===== src/rtl/uart_tx_cfg_if.sv =====
// Producer-side bundle for uart_tx_cfg: word/request in, serial line and status out.
interface uart_tx_cfg_if #(
  parameter int DATA_BITS = 8
);
  logic [DATA_BITS-1:0] Data_to_send;
  logic                 Tx_Start;
  logic                 Tx;
  logic                 Tx_Busy;
  logic                 Tx_Done;

  // Producer (CPU/FIFO) side.
  modport master (
    output Data_to_send,
    output Tx_Start,
    input  Tx,
    input  Tx_Busy,
    input  Tx_Done
  );

  // Transmitter side.
  modport slave (
    input  Data_to_send,
    input  Tx_Start,
    output Tx,
    output Tx_Busy,
    output Tx_Done
  );
endinterface


===== src/rtl/uart_tx_cfg.sv =====
// Parametrised UART transmitter: start bit, DATA_BITS data bits LSB first,
// optional even/odd parity, 1 or 2 stop bits. Word is latched at accept.
//
// state  | meaning
// -------+-----------------------------------------------------------
// IDLE   | line high, waiting for Tx_Start
// START  | start bit (Tx=0) for one bit time
// DATA   | shifting out latched word, LSB first
// PARITY | parity of latched word (inverted for odd parity)
// STOP   | line high for STOP_BITS bit times, then Tx_Done pulse
module uart_tx_cfg #(
  parameter int CLKS_PER_BIT = 434,
  parameter int DATA_BITS    = 8,
  parameter int PARITY_EN    = 1,
  parameter int PARITY_ODD   = 0,
  parameter int STOP_BITS    = 1
) (
  input  logic          clock,
  input  logic          reset,
  uart_tx_cfg_if.slave  bus
);

  localparam int TW = (CLKS_PER_BIT > 1) ? $clog2(CLKS_PER_BIT) : 1;
  localparam int BW = $clog2(DATA_BITS);

  localparam logic [TW-1:0] BIT_LAST  = TW'(CLKS_PER_BIT - 1);
  localparam logic [BW-1:0] DATA_LAST = BW'(DATA_BITS - 1);
  localparam logic [BW-1:0] STOP_LAST = BW'(STOP_BITS - 1);
  localparam logic          PAR_ODD   = (PARITY_ODD != 0);
  localparam logic          PAR_EN    = (PARITY_EN != 0);

  typedef enum logic [2:0] {
    IDLE   = 3'd0,
    START  = 3'd1,
    DATA   = 3'd2,
    PARITY = 3'd3,
    STOP   = 3'd4
  } state_t;

  state_t               r_state;
  logic [TW-1:0]        r_timer;
  logic [BW-1:0]        r_bit_idx;
  logic [DATA_BITS-1:0] r_shift;
  logic                 r_parity;
  logic                 r_tx;
  logic                 r_busy;
  logic                 r_done;

  state_t               w_state_next;
  logic [TW-1:0]        w_timer_next;
  logic [BW-1:0]        w_bit_idx_next;
  logic [DATA_BITS-1:0] w_shift_next;
  logic                 w_parity_next;
  logic                 w_tx_next;
  logic                 w_busy_next;
  logic                 w_done_next;
  logic                 w_bit_end;

  assign w_bit_end = (r_timer == BIT_LAST);

  // State and all output registers; outputs are driven only from flops.
  always_ff @(posedge clock or posedge reset) begin
    if (reset) begin
      r_state   <= IDLE;
      r_timer   <= '0;
      r_bit_idx <= '0;
      r_shift   <= '0;
      r_parity  <= 1'b0;
      r_tx      <= 1'b1;
      r_busy    <= 1'b0;
      r_done    <= 1'b0;
    end else begin
      r_state   <= w_state_next;
      r_timer   <= w_timer_next;
      r_bit_idx <= w_bit_idx_next;
      r_shift   <= w_shift_next;
      r_parity  <= w_parity_next;
      r_tx      <= w_tx_next;
      r_busy    <= w_busy_next;
      r_done    <= w_done_next;
    end
  end

  // Next-state and next-output logic; the bit timer runs 0..CLKS_PER_BIT-1
  // and is reloaded to 0 on every bit boundary regardless of state.
  always_comb begin
    w_state_next   = r_state;
    w_timer_next   = r_timer + 1'b1;
    w_bit_idx_next = r_bit_idx;
    w_shift_next   = r_shift;
    w_parity_next  = r_parity;
    w_tx_next      = r_tx;
    w_busy_next    = r_busy;
    w_done_next    = 1'b0;

    case (r_state)
      IDLE: begin
        w_timer_next = '0;
        w_tx_next    = 1'b1;
        w_busy_next  = 1'b0;
        if (bus.Tx_Start) begin
          w_shift_next   = bus.Data_to_send;
          w_parity_next  = (^bus.Data_to_send) ^ PAR_ODD;
          w_bit_idx_next = '0;
          w_state_next   = START;
          w_tx_next      = 1'b0;
          w_busy_next    = 1'b1;
        end
      end

      START: begin
        if (w_bit_end) begin
          w_timer_next   = '0;
          w_bit_idx_next = '0;
          w_state_next   = DATA;
          w_tx_next      = r_shift[0];
        end
      end

      DATA: begin
        if (w_bit_end) begin
          w_timer_next = '0;
          w_shift_next = {1'b0, r_shift[DATA_BITS-1:1]};
          if (r_bit_idx == DATA_LAST) begin
            w_bit_idx_next = '0;
            if (PAR_EN) begin
              w_state_next = PARITY;
              w_tx_next    = r_parity;
            end else begin
              w_state_next = STOP;
              w_tx_next    = 1'b1;
            end
          end else begin
            w_bit_idx_next = r_bit_idx + 1'b1;
            w_tx_next      = r_shift[1];
          end
        end
      end

      PARITY: begin
        if (w_bit_end) begin
          w_timer_next   = '0;
          w_bit_idx_next = '0;
          w_state_next   = STOP;
          w_tx_next      = 1'b1;
        end
      end

      STOP: begin
        w_tx_next = 1'b1;
        if (w_bit_end) begin
          w_timer_next = '0;
          if (r_bit_idx == STOP_LAST) begin
            w_bit_idx_next = '0;
            w_state_next   = IDLE;
            w_busy_next    = 1'b0;
            w_done_next    = 1'b1;
          end else begin
            w_bit_idx_next = r_bit_idx + 1'b1;
          end
        end
      end

      default: begin
        w_state_next   = IDLE;
        w_timer_next   = '0;
        w_bit_idx_next = '0;
        w_tx_next      = 1'b1;
        w_busy_next    = 1'b0;
      end
    endcase
  end

  assign bus.Tx      = r_tx;
  assign bus.Tx_Busy = r_busy;
  assign bus.Tx_Done = r_done;

endmodule

===== src/flat_wrapper.sv =====
// flat-port wrapper written by rule: the top's interface ports become plain ports
module uart_tx_cfg_flat 
#(
  parameter int CLKS_PER_BIT = 434,
  parameter int DATA_BITS    = 8,
  parameter int PARITY_EN    = 1,
  parameter int PARITY_ODD   = 0,
  parameter int STOP_BITS    = 1
)
  (clock, reset, bus_Data_to_send, bus_Tx_Start, bus_Tx, bus_Tx_Busy, bus_Tx_Done);
  uart_tx_cfg_if #(.DATA_BITS(DATA_BITS)) bus_i ();
  input  logic clock;
  input  logic reset;
  input wire logic [$bits(bus_i.Data_to_send)-1:0] bus_Data_to_send;
  input wire logic [$bits(bus_i.Tx_Start)-1:0] bus_Tx_Start;
  output wire logic [$bits(bus_i.Tx)-1:0] bus_Tx;
  output wire logic [$bits(bus_i.Tx_Busy)-1:0] bus_Tx_Busy;
  output wire logic [$bits(bus_i.Tx_Done)-1:0] bus_Tx_Done;
  assign bus_i.Data_to_send = bus_Data_to_send;
  assign bus_i.Tx_Start = bus_Tx_Start;
  assign bus_Tx = bus_i.Tx;
  assign bus_Tx_Busy = bus_i.Tx_Busy;
  assign bus_Tx_Done = bus_i.Tx_Done;
  uart_tx_cfg #(.CLKS_PER_BIT(CLKS_PER_BIT), .DATA_BITS(DATA_BITS), .PARITY_EN(PARITY_EN), .PARITY_ODD(PARITY_ODD), .STOP_BITS(STOP_BITS)) u_core (.clock(clock), .reset(reset), .bus(bus_i));
endmodule

===== config.mk =====
export PLATFORM = asap7
export DESIGN_NAME = uart_tx_cfg_flat
export DESIGN_NICKNAME = d
export VERILOG_FILES = /design/src/rtl/uart_tx_cfg_if.sv /design/src/rtl/uart_tx_cfg.sv /design/src/flat_wrapper.sv
export SDC_FILE = /design/constraint.sdc
export NUM_CORES = 1
export LEC_CHECK = 0
export BUFFER_PORTS_ARGS = -buffer_cell BUFx4_ASAP7_75t_R
export CORE_UTILIZATION = 50
export CORNER = TC
export CTS_CLUSTER_DIAMETER = 40
export DETAILED_ROUTE_END_ITERATION = 10
export HOLD_SLACK_MARGIN = 15.0
export PLACE_DENSITY_LB_ADDON = 0.12
export SKIP_LAST_GASP = 1
export SLEW_MARGIN = 40
export SYNTH_ARGS = -nofsm -noshare
export SYNTH_HDL_FRONTEND = slang
export SYNTH_SLANG_ARGS = --single-unit

===== constraint.sdc =====
# times in ps, capacitances in fF
create_clock -name clock -period 570 [get_ports clock]
set_input_delay 57 -clock clock [delete_from_list [all_inputs] [get_ports clock]]
set_output_delay 57 -clock clock [all_outputs]
set_load 5 [all_outputs]

# Word level (Yosys, flattened, before mapping)
# Index checks and enable logic that the tools add are counted.
dict set report op_classes {
  eq_ne 14
  bitwise 1
  addsub 2
  n_reduce_logical 13
  div_mod_pow 0
  n_shift 0
  muxes 33
  multipliers 0
  magnitude_cmp 0
}
# operator count
set op_table {}
lappend op_table {{$mux W3} 13}
lappend op_table {{$mux W9} 2}
lappend op_table {{$mux W8} 2}
lappend op_table {{$pmux W8 S2} 1}
lappend op_table {{$pmux W3 S5} 1}
lappend op_table {{$ne A2 B1 Y1 const B} 7}
lappend op_table {{$pmux W3 S4} 1}
lappend op_table {{$mux W1} 11}
lappend op_table {{$add A9 B1 Y9 const B} 1}
lappend op_table {{$eq A9 B9 Y1 const B} 1}
lappend op_table {{$reduce_and A3 Y1} 3}
lappend op_table {{$reduce_xor A8 Y1} 1}
lappend op_table {{$reduce_and A7 Y1} 1}
lappend op_table {{$eq A3 B2 Y1 const B} 2}
lappend op_table {{$eq A3 B3 Y1 const B} 2}
lappend op_table {{$logic_not A3 Y1} 2}
lappend op_table {{$pmux W1 S4} 1}
lappend op_table {{$reduce_and A4 Y1} 1}
lappend op_table {{$reduce_or A4 Y1} 1}
lappend op_table {{$add A3 B1 Y3 const B} 1}
lappend op_table {{$eq A3 B1 Y1 const B} 1}
lappend op_table {{$pmux W1 S3} 1}
lappend op_table {{$reduce_or A3 Y1} 1}
lappend op_table {{$ne A2 B2 Y1 const B} 1}
lappend op_table {{4 further kinds} 4}
dict set report totals {
  latch_bits 0
  mem_count 0
  ram_bits 0
  romBits 0
  inputBits 11
  regBits 27
}

# Longest topological paths before layout
# Gate-level depths: netlist (run 1).
dict set report logic_depth {
  ltp_word 4
  ltp_mapped 7
}

# Worst setup path before layout (run 1)
# No wires, ideal clock.
dict set report synth_timing {
  kind {reg-to-reg}
  start {register u_core.r_state[2]}
  end {register u_core.r_shift[6]}
  t_required_ps 551.2
  path_buffers 2
  t_arrival_ps 243.6
  period_less_slack_ps 262.4
  path_stages_with_launch 8
  setup_ps 18.8
  setup_slack_ps 307.6
  path_cell_list {DFFASRHQNx1 INVx3 OR3x1 BUFx6f OA31x2 BUFx12f NAND2x2 OA21x2}
}
dict set report synth_between {
  elab_chain_len 3
}
# item line_no
set synth_rtl {}
lappend synth_rtl {{start: declaration} uart_tx_cfg.sv:40} ;# state_t r_state;
lappend synth_rtl {{start signal: assignment} uart_tx_cfg.sv:73} ;# r_state <= w_state_next;
lappend synth_rtl {{$eq A3 B2 Y1 or $logic_not A3 Y1 (tied branches)} uart_tx_cfg.sv:96} ;# case (r_state)
lappend synth_rtl {{$ne A2 B1 Y1 (no line) (tied with other cells)} -}
lappend synth_rtl {{$reduce_and A3 Y1 (no line)} -}
lappend synth_rtl {{end signal: assignment} uart_tx_cfg.sv:76} ;# r_shift <= w_shift_next;
lappend synth_rtl {{end: declaration} uart_tx_cfg.sv:43} ;# logic [DATA_BITS-1:0] r_shift;
# Parallel ways exist; a longest one is shown, timed or not.
# A chain may end at the register's enable or synchronous reset.

# Worst setup path in the final report (run 1)
dict set report layout_timing {
  start {register u_core.r_state[2]}
  end {register u_core.r_shift[3]}
}
# Same word-level chain as after synthesis.

==> summary.txt, run 1 <==
Setup path
  • CP max stage delay: 93 ps
  • CP Class: flip-flop to flip-flop
  • Crit Path Max Fanout: 18
  • Ordered list of cells on the worst path: INVx3 -> OR3x1 -> OA31x2 -> OA21x2
  • Element type at the critical path end: flip-flop
  • Critical Path Source: u_core.r_state[2]$_DFFE_PP0P_
  • R2R Path Start: u_core.r_state[2]$_DFFE_PP0P_
  • Crit-path slowest cell: DFFASRHQNx1
  • Startpoint types: flip-flop
  • Critical Path AT: 373 ps
  • Worst path required time: 607 ps

Clocking
  • Post-cts resize count: 0
  • CTS tree: built
  • Sink Count: 27
  • Clock transition at path regs: 44 ps
  • H-tree lvl count: 1
  • Post-cts hold buffer count: 0
  • Clock tree buffer depth: 2
  • CTS root buf: BUFx2
  • Num CTS Buffers: 3
  • Post-CTS setup buffers: 0
  • Worst-Skew Late Latency: 51 ps

Logic synthesis
  • Xor/xnor share of the synthesized area: 6.89%
  • Syn avg cell area: 0.147 sq um
  • Compound-Gate Fraction of Synth Area: 16.5%
  • Simple logic cell fraction of the synthesized area: 27.1%
  • Top FF cell, synth: DFFASRHQNx1
  • Adder-cell share of the synthesized area: 0%
  • Synthesized area: between 20 and 25 sq um
  • Synthesis-stage register bit count: 27
  • Ranking of synthesized cells by area: DFFASRHQNx1 (44%), NAND2x1 (6.7%), OA21x2 (5.6%)
  • Seq/Total Area, Yosys: 43.6%
  • Largest family of logic cells by synthesized area: simple AND/OR/NAND/NOR gates
  • Cell taking the most area after synthesis: DFFASRHQNx1
  • Synth Instances: 160
  • Post-synth cell types: 31
  • Async SR Flop Fraction: 100%
  • Yosys warnings: 1
  • Post-synth top area share: 43.6%

Routing
  • Vias: 1493
  • Iteration-0 DRC Markers: 30
  • Post-route DRC: 0
  • Final ANT Viol Nets: 0
  • Vias/cell: 6.00
  • Wire length per cell: 1.53 um
  • First drt pass iteration count: 3
  • Total wire length: 380 um

Power
  • Clock Power Share: 32.8%
  • Pleak: 21.4 nW
  • Total power: 71.2 uW
  • Comb pwr share: about 15%
  • Int Pwr: 49.9 uW
  • Sw Share: around 30%
  • Power Density: 2630 nW/um^2
  • NetSw: approximately 21 uW
  • Seq pwr share: a little over half
  • Worst VDD drop: 0.777 mV

Final layout
  • Fin nets: between 200 and 250
  • Antenna diodes: 0
  • Multi-input logic area: 11.9 sq um
  • Fin cells: 249
  • Most frequent cells in the layout: DFFASRHQNx1 (27), TIEHIx1 (27), NAND2x1 (18)
  • Syn-to-layout area delta: 15.3%
  • FF+latch area: 10.2 sq um
  • Share of layout cells above drive strength 1: 30.2%
  • Fill cell count: 251

STA
  • Min cycle time layout: 336 ps
  • Max Freq: 2.97 GHz
  • Worst-Margin Slew: 156 ps
  • Max Slew Vio Count: 0
  • Hold_ws: approximately 37 ps
  • Final Hold Vio Count: 0
  • RSZ-0062 raised after global routing: false
  • Setup-failing EPs final: 0
  • Final TNS setup: 0 ps
  • Skew final: around 5.5 ps
  • Slew HR: 51.1%
  • Tcrit/Tclk final: 59.0%
  • Final worst slack: roughly 230 ps

Job
  • Max-cap viol count: 0

Placed design
  • Place WS: 244 ps
  • Buffers on Ports: 13
  • Placed cell count: 245
  • Final HPWL DP: about 300 um
  • Final Wtd Congestion: 0.537

Global route
  • Grt ovf: 0
  • Largest net degree at the start of global routing: 28
  • Total Routing Usage GR: 6.28%
  • Vias in the first global route: about 1400
  • First-pass GRT wire length: 621 um

Floorplanning
  • Die Height: 8.85 um
  • # IOs: 14
  • Full die area: slightly below 80 sq um
  • # rows: 25
  • Initial Util: 51.1%
  • Core ar.: 45.9 sq um
  • Die W: slightly below 9 um

Hold path
  • Hold crit path type: primary input to async pin

Status
  • Status: completed
-- flip-flops by register name (all words and copies together) (netlist names) --
signal	cells
u_core.r_shift	8
u_core.bus.Tx_Done	1
u_core.bus.Tx_Busy	1
u_core.bus.Tx	1
u_core.r_parity	1
u_core.r_state	3
u_core.r_timer	9
u_core.r_bit_idx	3
-- logic make-up (layout without fill, tap and decap cells) --
group,count (synthesis),count (layout)
other,1,27
AO/OA/AOI/OAI,36,36
buffers and inverters,19,32
AND/OR/NAND/NOR,67,67
XOR/XNOR,10,10
flip-flops,27,27
-- worst paths after layout --
path / to / slack (ps) / cells after the start
worst max-delay path: u_core.r_shift[3]$_DFFE_PP0P_ / 234 / 4
worst max register to register: u_core.r_shift[3]$_DFFE_PP0P_ / 234 / 4
max in group asynchronous: u_core.bus.Tx$_DFFE_PP1P_ / 483 / 3
worst min-delay path: u_core.r_timer[7]$_DFF_PP0_ / 37 / 3
worst min register to register: u_core.bus.Tx_Busy$_DFFE_PP0P_ / 54 / 1
min in group clock: u_core.r_shift[7]$_DFFE_PP0P_ / 43 / 3
-- cells in the mapped netlist, types with 5 or more instances --
library cell	instances
AND3x1	11
AO21x1	12
OR2x2	7
NOR2x1	7
XNOR2x2	7
DFFASRHQNx1	27
AND4x1	5
INVx1	13
OR3x1	6
OA21x2	13
NAND2x1	18
-- power groups by stage --
| stage | clock network (mW) | registers, mW | logic, mW |
|---|---|---|---|
| after floorplan | 0 | 0.0384 | 0.00779 |
| after global placement | 0 | 0.0385 | 0.0107 |
| after detailed placement | 0 | 0.0385 | 0.0108 |
| after CTS | 0.0238 | 0.0371 | 0.0108 |
| after global routing | 0.0251 | 0.0371 | 0.0113 |
| final | 0.0233 | 0.0371 | 0.0108 |
-- routing by layer --
| metal | wire, um | GRT usage [%] | vias to the layer above |
|---|---|---|---|
| M7 | 0 | 0 | - |
| M6 | 0 | 0 | 0 |
| M5 | 11 | 1.79 | 0 |
| M4 | 18 | 1.28 | 13 |
| M3 | 205 | 14.3 | 63 |
| M2 | 144 | 12.7 | 830 |
| M1 | - | - | 587 |
-- stage by stage --
| step | util (%) | area, sq um |
|---|---|---|
| after floorplan | - | 24.6 |
| after global placement | 58.3 | 26.8 |
| after detailed placement | 58.3 | 26.8 |
| after CTS | 59.0 | 27.1 |
| after global routing | 59.0 | 27.1 |
| final | 59.0 | 27.1 |
-- worst max-delay path: cells and delay by family (launching register included) --
kind | cells | cell delay [ps]
compound gates | 2 | 119
flops | 1 | 93
simple gates | 1 | 81
buf+inv | 1 | 21
-- area by class of cell --
class | count | area share, %
Inverter | 14 | 2.37
Multi-Input combinational cell | 113 | 43.8
Clock buffer | 4 | 1.08
Tie cell | 27 | 4.36
Tap cell | 50 | 5.38
Timing Repair Buffer | 14 | 5.22
Sequential cell | 27 | 37.8
(Power assumes the default switching activity.)
==> run 2: changes to the inputs <==
==> constraint.sdc (replaced) <==
# times in ps, capacitances in fF
create_clock -name clock -period 280 [get_ports clock]
set_input_delay 28 -clock clock [delete_from_list [all_inputs] [get_ports clock]]
set_output_delay 28 -clock clock [all_outputs]
set_load 5 [all_outputs]
==> summary.txt, run 2 (synthesis gave the netlist of run 1 again) <==
Floorplanning
  • # IOs: 14 (unchanged)
  • # rows: 25 (unchanged)
  • Die W: 8.85 um (unchanged)
  • Initial Util: 51.1% (unchanged)
  • Die Height: 8.85 um (unchanged)
  • Core ar.: 45.9 sq um (unchanged)
  • Full die area: 78.4 sq um (unchanged)

Final layout
  • Antenna diodes: 0 (unchanged)
  • Fin cells: 261 (+4.8%)
  • Fin nets: 223 (+5.7%)
  • Syn-to-layout area delta: 20.2%
  • Most frequent cells in the layout: DFFASRHQNx1 (27), TIEHIx1 (27), NAND2x1 (18)
  • Share of layout cells above drive strength 1: 34.1% (+4.0 points)
  • Largest register FFs: 9 (unchanged)
  • Design area: 28.2 sq um (+4.2%)
  • Biggest register: u_core.r_timer
  • Biggest registers after layout: u_core.r_timer: 9 flops, u_core.r_shift: 8 flops

STA
  • Slew HR: 61.6% (+10 points)
  • Skew final: 4.71 ps (-0.784 ps)
  • Worst-Margin Slew: 123 ps (-33.5 ps)
  • Tcrit/Tclk final: 97.4% (+38 points)
  • Setup-failing EPs final: 0 (unchanged)
  • Min cycle time layout: 273 ps (-63.7 ps)
  • Final Hold Vio Count: 0 (unchanged)
  • Max Freq: 3.67 GHz (+23%)
  • Max Slew Vio Count: 0 (unchanged)
  • Final worst slack: 7.33 ps (-226 ps)

Global route
  • First-pass GRT wire length: 618 um (-0.48%)
  • Vias in the first global route: 1506 (+6.1%)
  • Total Routing Usage GR: 6.08% (-0.20 points)
  • Largest net degree at the start of global routing: 16 (-43%)
  • Grt ovf: 0 (unchanged)

Placed design
  • Placed cell count: 252 (+2.9%)
  • Final HPWL DP: 292 um (-1.8%)
  • Placed inst area: 27.4 sq um (+2.3%)
  • Place WS: 12.5 ps (-231 ps)
  • Final Wtd Congestion: 0.536 (-0.28%)
  • Buffers on Ports: 13 (unchanged)

Clocking
  • CTS tree: built
  • H-tree lvl count: 1 (unchanged)
  • Worst-Skew Late Latency: 51 ps (about the same)
  • CTS root buf: BUFx2
  • Clock tree buffer depth: 2 (unchanged)
  • Num CTS Buffers: 3 (unchanged)
  • Sink Count: 27 (unchanged)
  • Post-cts resize count: 0 (unchanged)
  • Clock transition at path regs: 43 ps (about the same)

Power
  • Pleak: 23.5 nW (+9.7%)
  • Clock Power Share: 32.6% (-0.2 points)
  • Worst VDD drop: 1.71 mV (+120%)
  • Comb pwr share: 15.5% (+0.4 points)
  • NetSw: 43.1 uW (+100%)
  • Seq pwr share: 51.9% (-0.2 points)
  • Power Density: 5140 nW/um^2 (+96%)
  • Int Pwr: 102 uW (+100%)
  • Sw Share: 29.7% (-0.18 points)

Status
  • Status: completed

Setup path
  • Crit Path Max Fanout: 14 (-4)
  • CP Class: flip-flop to flip-flop
  • Element type at the critical path end: flip-flop
  • Startpoint types: flip-flop
  • Worst path required time: 316 ps (-290 ps)
  • Critical Path AT: 309 ps (-64 ps)
  • Cells on worst reg2reg path: 6 (+2)

Routing
  • Vias/cell: 6.04 (+0.71%)
  • First drt pass iteration count: 2 (-1)
  • Iteration-0 DRC Markers: 20 (-33%)
  • Final ANT Viol Nets: 0 (unchanged)
  • Total wire length: 378 um (-0.53%)
  • Post-route DRC: 0 (unchanged)
  • Wire length per cell: 1.45 um (-5.1%)
  • Vias: 1576 (+5.6%)

Hold path
  • Hold depth: 4
  • Hold crit path type: primary input to flip-flop

Job
  • Max-cap viol count: 0 (unchanged)
==> run 2: cell types whose count changed in the layout (fill, tap and decap cells not counted), sizes merged <==
cell / change
OA31: +1
BUF: +11
==> run 2: worst paths after layout <==
kind                            slack, ps                             end                      startpoint
max in group asynchronous             176     u_core.r_timer[1]$_DFF_PP0_                           reset
min in group asynchronous              22   u_core.r_shift[5]$_DFFE_PP0P_                           reset
worst max-delay path                    7   u_core.r_shift[3]$_DFFE_PP0P_   u_core.r_state[0]$_DFFE_PP0P_
worst min register to register         55  u_core.bus.Tx_Busy$_DFFE_PP0P_  u_core.bus.Tx_Busy$_DFFE_PP0P_
worst min-delay path                   19   u_core.r_shift[4]$_DFFE_PP0P_             bus_Data_to_send[4]
worst max register to register          7   u_core.r_shift[3]$_DFFE_PP0P_   u_core.r_state[0]$_DFFE_PP0P_
==> run 2: per-stage QoR <==
| step | TNS (ps) | total power [mW] | utilization, % | hold slack (ps) |
|---|---|---|---|---|
| 2_1_floorplan | 0 | 0.0940 | - | 47.2 |
| 3_3_place_gp | 0 | 0.100 | 59.7 | 56.5 |
| 3_5_place_dp | 0 | 0.100 | 59.7 | 58.3 |
| 4_1_cts | 0 | 0.146 | 60.8 | 18.2 |
| 5_1_grt | -3.09 | 0.150 | 61.5 | 15.8 |
| 6_report | 0 | 0.145 | 61.5 | 18.8 |
==> run 2: power groups by stage <==
stage	combinational, mW	sequential, mW	clock [mW]
floorplan	0.0158	0.0782	0
global placement	0.0219	0.0783	0
detailed placement	0.0220	0.0783	0
CTS	0.0225	0.0753	0.0483
global route	0.0236	0.0754	0.0510
finish	0.0224	0.0753	0.0472
==> run 2: repair_timing <==
action	4_1_cts	5_1_grt
endpoints found under the setup margin	0	3
setup buffers	0	1
hold buffers	3	0
hold endpoints to repair	13	0
==> run 2: area by class of cell <==
class                   instances  area (sq um)
multi-input cells             114          12.1
fillers                       255          17.7
clock buffers                   4         0.292
flip-flops and latches         27          10.2
well taps                      50          1.46
repair buffers                 25          2.33
inverters                      14         0.642
tie cells                      27          1.18
==> run 2: layer usage <==
layer | vias up | track usage, % | part of all wire [%] | wire (um)
M1 | 614 | - | - | -
M6 | 0 | 0 | 0 | 0
M2 | 877 | 12.8 | 39 | 147
M3 | 70 | 13.1 | 52 | 197
M7 | - | 0 | 0 | 0
M4 | 15 | 1.22 | 4.5 | 17
M5 | 0 | 2.18 | 4.0 | 15
==> run 2: worst max-delay path: stages (launching register included) <==
cell and delay [ps]:
DFFASRHQNx1 82, INVx1 23, OR3x1 52, BUFx3 43
NOR2x1 15, AO21x1 18, OA21x2 21
